--- src/rtl/link_scatter_pkg.sv ---
// Shared layout of the compute link word, the scatter message and the scatter FSM states.
package link_scatter_pkg;

  // Field order gives data_ptr [95:64], data_size [63:32], g_update [31:0].
  typedef struct packed {
    logic [31:0] data_ptr;
    logic [31:0] data_size;
    logic [31:0] g_update;
  } link_word_t;

  // Message order gives g_update [63:32], neighbour key [31:0].
  typedef struct packed {
    logic [31:0] g_update;
    logic [31:0] key;
  } msg_t;

  typedef enum logic [2:0] {
    IDLE,
    FETCH,
    PARSE,
    ISSUE,
    WAIT_RESP
  } scatter_state_t;

endpackage

--- src/rtl/link_scatter_buf.sv ---
// scatter_buf: show-ahead synchronous FIFO that holds link-memory responses until they drain.
module scatter_buf #(
  parameter int unsigned DEPTH = 16,
  parameter int unsigned WIDTH = 64
) (
  input  logic                     clk,
  input  logic                     reset,
  input  logic                     push,
  input  logic [WIDTH-1:0]         wdata,
  input  logic                     pop,
  output logic [WIDTH-1:0]         head,
  output logic [$clog2(DEPTH):0]   usedw,
  output logic                     full,
  output logic                     empty
);
  localparam int unsigned AW = $clog2(DEPTH);

  logic [WIDTH-1:0] mem [DEPTH];
  logic [AW-1:0]    wr_ptr;
  logic [AW-1:0]    rd_ptr;
  logic             do_push;
  logic             do_pop;

  assign do_push = push && !full;
  assign do_pop  = pop && !empty;
  assign full    = (usedw == (AW+1)'(DEPTH));
  assign empty   = (usedw == '0);
  assign head    = mem[rd_ptr];

  always_ff @(posedge clk) begin
    if (do_push) mem[wr_ptr] <= wdata;
  end

  always_ff @(posedge clk or posedge reset) begin
    if (reset) begin
      wr_ptr <= '0;
      rd_ptr <= '0;
      usedw  <= '0;
    end else begin
      if (do_push) wr_ptr <= wr_ptr + AW'(1);
      if (do_pop)  rd_ptr <= rd_ptr + AW'(1);
      case ({do_push, do_pop})
        2'b10:   usedw <= usedw + (AW+1)'(1);
        2'b01:   usedw <= usedw - (AW+1)'(1);
        default: usedw <= usedw;
      endcase
    end
  end
endmodule

--- src/rtl/link_scatter.sv ---
// link_scatter: walks compute link entries, burst-reads neighbour keys and emits {g_update, key} messages.
module link_scatter
  import link_scatter_pkg::*;
#(
  parameter int unsigned MAX_BURST = 8,
  parameter int unsigned BUF_DEPTH = 16
) (
  input  logic                         clk,
  input  logic                         reset,
  input  logic [95:0]                  compute_link_fifo_q,
  input  logic                         compute_link_fifo_empty,
  output logic                         compute_link_fifo_rdreq,
  output logic [31:0]                  link_mem_address,
  output logic                         link_mem_read,
  output logic [$clog2(MAX_BURST):0]   link_mem_burstcount,
  input  logic                         link_mem_waitrequest,
  input  logic [31:0]                  link_mem_readdata,
  input  logic                         link_mem_readdatavalid,
  output logic [63:0]                  msg_fifo_data,
  output logic                         msg_fifo_wrreq,
  input  logic                         msg_fifo_full,
  output logic                         busy
);
  localparam int unsigned BW = $clog2(MAX_BURST) + 1;
  localparam int unsigned OW = $clog2(BUF_DEPTH) + 1;

  scatter_state_t state, state_next;
  link_word_t     link_word;
  msg_t           resp_msg;
  logic [31:0]    ptr, remaining, g_update;
  logic [BW-1:0]  blen;
  logic [OW-1:0]  outstanding, usedw, credits;
  logic [63:0]    buf_head;
  logic           accept, resp_push, buf_pop, buf_full, buf_empty, credit_ok;

  assign link_word = compute_link_fifo_q;
  assign resp_msg  = '{g_update: g_update, key: link_mem_readdata};
  assign blen      = (remaining < MAX_BURST) ? remaining[BW-1:0] : BW'(MAX_BURST);
  // Words already requested still need a slot, so they count against the buffer.
  assign credits   = OW'(BUF_DEPTH) - usedw - outstanding;
  assign credit_ok = !buf_full && (credits >= OW'(blen));
  assign accept    = link_mem_read && !link_mem_waitrequest;
  assign resp_push = link_mem_readdatavalid && (outstanding != '0);
  assign buf_pop   = !buf_empty && !msg_fifo_full;
  assign busy      = (state != IDLE) || !buf_empty;

  always_ff @(posedge clk or posedge reset) begin
    if (reset) state <= IDLE;
    else       state <= state_next;
  end

  always_comb begin
    state_next              = state;
    compute_link_fifo_rdreq = 1'b0;
    case (state)
      IDLE: begin
        if (!compute_link_fifo_empty) begin
          compute_link_fifo_rdreq = 1'b1;
          state_next              = FETCH;
        end
      end
      FETCH:     state_next = PARSE;
      PARSE:     state_next = (link_word.data_size == '0) ? IDLE : ISSUE;
      ISSUE:     if (accept && (remaining == 32'(blen))) state_next = WAIT_RESP;
      WAIT_RESP: if (outstanding == '0) state_next = IDLE;
      default:   state_next = IDLE;
    endcase
  end

  always_ff @(posedge clk or posedge reset) begin
    if (reset) begin
      ptr                 <= '0;
      remaining           <= '0;
      g_update            <= '0;
      link_mem_read       <= 1'b0;
      link_mem_address    <= '0;
      link_mem_burstcount <= '0;
      outstanding         <= '0;
      msg_fifo_wrreq      <= 1'b0;
      msg_fifo_data       <= '0;
    end else begin
      if (state == PARSE) begin
        ptr       <= link_word.data_ptr;
        remaining <= link_word.data_size;
        g_update  <= link_word.g_update;
      end
      if (accept) begin
        link_mem_read <= 1'b0;
        ptr           <= ptr + (32'(blen) << 2);
        remaining     <= remaining - 32'(blen);
      end else if ((state == ISSUE) && !link_mem_read && credit_ok) begin
        link_mem_read       <= 1'b1;
        link_mem_address    <= ptr;
        link_mem_burstcount <= blen;
      end
      outstanding    <= outstanding + (accept ? OW'(blen) : '0) - (resp_push ? OW'(1) : '0);
      msg_fifo_wrreq <= buf_pop;
      if (buf_pop) msg_fifo_data <= buf_head;
    end
  end

  scatter_buf #(
    .DEPTH (BUF_DEPTH),
    .WIDTH (64)
  ) u_buf (
    .clk   (clk),
    .reset (reset),
    .push  (resp_push),
    .wdata (resp_msg),
    .pop   (buf_pop),
    .head  (buf_head),
    .usedw (usedw),
    .full  (buf_full),
    .empty (buf_empty)
  );
endmodule

--- config.mk ---
export PLATFORM = asap7
export DESIGN_NAME = link_scatter
export DESIGN_NICKNAME = d
export VERILOG_FILES = /design/src/rtl/link_scatter_pkg.sv /design/src/rtl/link_scatter_buf.sv /design/src/rtl/link_scatter.sv
export SDC_FILE = /design/constraint.sdc
export NUM_CORES = 2
export LEC_CHECK = 0
export BUFFER_PORTS_ARGS = -buffer_cell BUFx4_ASAP7_75t_R
export CAP_MARGIN = 20
export CORE_UTILIZATION = 52
export CORNER = TC
export DETAILED_ROUTE_END_ITERATION = 12
export PLACE_DENSITY_LB_ADDON = 0.25
export REMOVE_ABC_BUFFERS = 1
export SLEW_MARGIN = 20
export SYNTH_ARGS = -nofsm -noshare
export SYNTH_HDL_FRONTEND = slang
export SYNTH_HIERARCHICAL = 1
export SYNTH_MINIMUM_KEEP_SIZE = 0
export SYNTH_SLANG_ARGS = --single-unit
--- constraint.sdc ---
# times in ps, capacitances in fF
create_clock -name clk -period 755 [get_ports clk]
set_input_delay 151 -clock clk [delete_from_list [all_inputs] [get_ports clk]]
set_output_delay 151 -clock clk [all_outputs]
set_load 5 [all_outputs]
==> results.txt <==
The run finished with clean final reports. Sort of element at the end of the critical path: a register. For the final database, setup skew stands at 12.76 ps.

The number of distinct library cells after synthesis was 59. Dividing the detail-routed via count by the number of cells gives 8.582. Of all nets on the critical path, the largest fanout is 38.

The count of input and output buffers is 237. First-pass GRT wire length: 31900 um. IR analysis of the VDD net gives a maximum drop of 6.698 mV. Of the cells placed in the final design, the portion with a size suffix greater than 1 is 19.70%. The run gives 0 as the post-detailed-route count of antenna-violating nets. The critical path runs through a total of 10 cells. The number of cells on the worst reg-to-reg path is 10. Setup violations remaining at the end of the flow were counted as 0. For the initial detailed-routing violation count, the log shows 1655. The final cycle utilization of the critical path came out at 79.36%.

The count of standard-cell rows came out at 151. Cell type of the slowest stage on the worst timing path: NAND2x2. TritonCTS built the clock tree. The flip-flop and latch count after synthesis works out to 1243. The area growth from synthesis to layout is 4.385%. For this run, the post-layout net count is 7053. The logs give 0 for the total count of max-transition violations in the final report and 1850 sq um for the die outline area. In this run the vertical extent of the chip is 43.02 um. The worst endpoint data arrival time is 685 ps. Setup repair after global routing left no endpoint under its margin. In this run the clock root is driven by a BUFx8. The clock buffer count from CTS is 70, and the final critical delay including setup and external delays is 599.2 ps. For this run, the number of Yosys warnings is 33.

For the power consumption, the log shows 11.00 mW. Cell class contributing the biggest share of worst-path delay: simple AND/OR/NAND/NOR gates. The signal on the critical path passes through INVx1, XOR2x2, AND3x1, FAx1, INVx1, OA211x2, OA211x2, OR3x2, NAND2x2, OA21x2. The tools report the number of hold violations in the final report as 0. The cell count of the worst hold path was 1; the share of synthesized area occupied by flip-flops and latches was 43.62%. The boundary pin count came out at 238. The first detailed-routing pass took 5 iterations.

The tools report the maximum number of pins on one net before global-route repair as 202. Wire segments on M3 add up to 10470 um in the final route. The post-route standard cell area excluding fillers is 913.1 sq um. The run gives 54470 as the number of global-route vias before repair. Global routing consumed, over all layers together, 13.53% of the routing resources. For this run, the top clock speed supported by timing is 1669 MHz. The cell area after synthesis was 874.8 sq um; the detailed-placement wirelength estimate was 11470 um. The run gives 880.0 sq um as the total placed instance area.

The clock drives 1243 sinks. The logs give 841 ps for the required time of the critical path and 0 for the number of maximum-capacitance violations. Headroom to the max-slew limit came out at 7.734%. The minimum hold slack is 57.74 ps, and the wire length on M2 is 8058 um. Once the floorplan was initialized, standard cells occupied 52.35% of the core. After detailed routing, the total wire length is 21510 um. The remaining global-route overflow was 0. For the number of fill cells in the layout, the log shows 8584. Once the clock tree was built, the setup fixing pass inserted 0 buffers.

The setup path with the least slack is of type register to register. Summed over all failing endpoints, the final setup total negative slack is 0 ps. The worst setup path is launched from a register. The actual transition at the worst max-transition pin is 295.3 ps, and the delay contributed by the slowest stage of the critical path is 115 ps. The total buffers and inverters traversed by the critical path works out to 2.

The H-tree generated during clock tree synthesis spans 3 levels. The tools report the clock tree buffer depth as 3. The kind of path behind the tightest hold check was register to register.

Wire segments on M4 add up to 2544 um in the final route. The core region area was 1671 sq um; the mean area per synthesized cell was 0.1260 sq um. The static power due to leakage came out at 723.7 nW. Detailed routing inserted a total of 63060 vias. After detailed routing, the average wire length per cell comes to 2.927 um. The source-to-sink clock delay at the later pin of the worst-skew pair came out at 112 ps.

The repair_antennas step left the layout with diodes totalling 0. The clock transition at the registers of the reported paths came out at 17 ps. For the post-detailed-route DRC marker count, the log shows 0.

The total of cells resized after clock tree synthesis was 0; the hold-fix buffer count after cts was 0. The weighted congestion reported at the end of routability-driven placement is 0.5507. The power density of the placed cells was 12050 nW/um^2; the synthesized netlist cell count was 6944.

From left edge to right edge, the die measures 43.02 um.
## layout make-up
type	count	area [sq um]	area share, %
multi-input cells	4050	398.8	43.67
flip-flops and latches	1243	381.6	41.79
inverters	992	43.55	4.769
repair buffers	337	38.48	4.214
clock buffers	110	26.73	2.927
well taps	378	11.02	1.207
tie cells	219	9.579	1.049
clock inverters	19	3.383	0.3704
## synth_stat cells, drive strengths merged
master	n	area, sq um
AO21	1107	96.93
DFFHQN	1024	298.6
INV	992	43.43
BUF	657	50.86
AND3	612	53.68
NAND2	589	51.70
OA211	529	61.70
AOI21	477	55.64
DFFASRHQN	219	83.02
OR3	219	19.17
OA21	127	12.96
AND2	98	8.748
OA33	64	9.331
AND4	35	3.732
NOR2	24	2.158
OR2	20	1.750
AO221	19	2.785
AO32	19	2.216
XNOR2	19	3.047
OR4	18	1.837
OAI21	16	1.866
AND5	7	0.9914
AO22	7	0.9185
FA	6	1.225
OR5	6	0.6998
XOR2	5	0.8165
AOI211	4	0.6998
NAND3	4	0.6415
AO222	3	0.5249
AO211	2	0.4666
AO31	2	0.4666
AOI221	2	0.4082
AOI22	2	0.2916
MAJ	2	0.2770
OA221	2	0.4666
TIEHI	2	0.08748
NOR3	1	0.1604
OA222	1	0.1750
OA22	1	0.1458
OAI22	1	0.1458
## metrics by stage
step	std cells	setup WS (ps)	util, %
after floorplan	6504	-2998	-
after global placement	7210	170.3	52.62
after CTS	7341	167.0	54.46
after detailed placement	7212	171.2	52.66
final	7348	155.8	54.65
after global routing	7348	140.0	54.65
## kinds of logic after synthesis
logic type / synth area share, %
other: 0.01000
XOR/XNOR: 0.4417
adder cells (fa/ha/maj): 0.1717
flip-flops: 43.62
buffers and inverters: 10.78
AND/OR/NAND/NOR: 16.61
AO/OA/AOI/OAI: 28.37
## report_power, final
group | internal (mW) | switching, mW | total (mW)
clock | 0.748 | 0.719 | 1.47
combinational | 2.44 | 2.75 | 5.19
sequential | 3.70 | 0.648 | 4.35
total | 6.88 | 4.12 | 11.0
## cells in the final DEF, fill, tap and decap left out, drive strengths merged, types with 447 or more instances in the layout
cell type  netlist  layout
AOI21          477     477
DFFHQN        1024    1024
BUF            657     447
NAND2          589     589
OA211          529     529
AND3           612     612
INV            992    1005
AO21          1107    1107
## path summary, 6_finish.rpt
| kind | start | to | slack, ps |
|---|---|---|---|
| min | link_mem_address[14]$_DFFE_PP0P_ | link_mem_address[14]$_DFFE_PP0P_ | 58 |
| max | u_buf/usedw[1]$_DFFE_PP0P_ | link_mem_address[10]$_DFFE_PP0P_ | 156 |
| min in group asynchronous | reset | outstanding[4]$_DFF_PP0_ | 70 |
| max reg2reg | u_buf/usedw[1]$_DFFE_PP0P_ | link_mem_address[10]$_DFFE_PP0P_ | 156 |
| min reg2reg | link_mem_address[14]$_DFFE_PP0P_ | link_mem_address[14]$_DFFE_PP0P_ | 58 |
| max in group asynchronous | reset | msg_fifo_data[61]$_DFFE_PP0P_ | 512 |
## sequential cells by signal (all words and copies together) (netlist names)
signal and flops:
g_update 32, link_mem_address 32, link_mem_burstcount 4, link_mem_read 1, msg_fifo_data 64, msg_fifo_wrreq 1
outstanding 5, ptr 32, remaining 32, state 3, u_buf/mem 1024, u_buf/rd_ptr 4
u_buf/usedw 5, u_buf/wr_ptr 4
## metal layers
metal / track usage (%) / vias up / share of wire, %
M1: - / 23150 / -
M5: 1.813 / 4 / 2.0
M6: 0 / 0 / 0.023
M4: 2.716 / 373 / 12
M2: 33.75 / 35040 / 37
M3: 27.65 / 4495 / 49
M7: 0 / - / 0
Note: power is estimated with default switching activity, not from simulation.
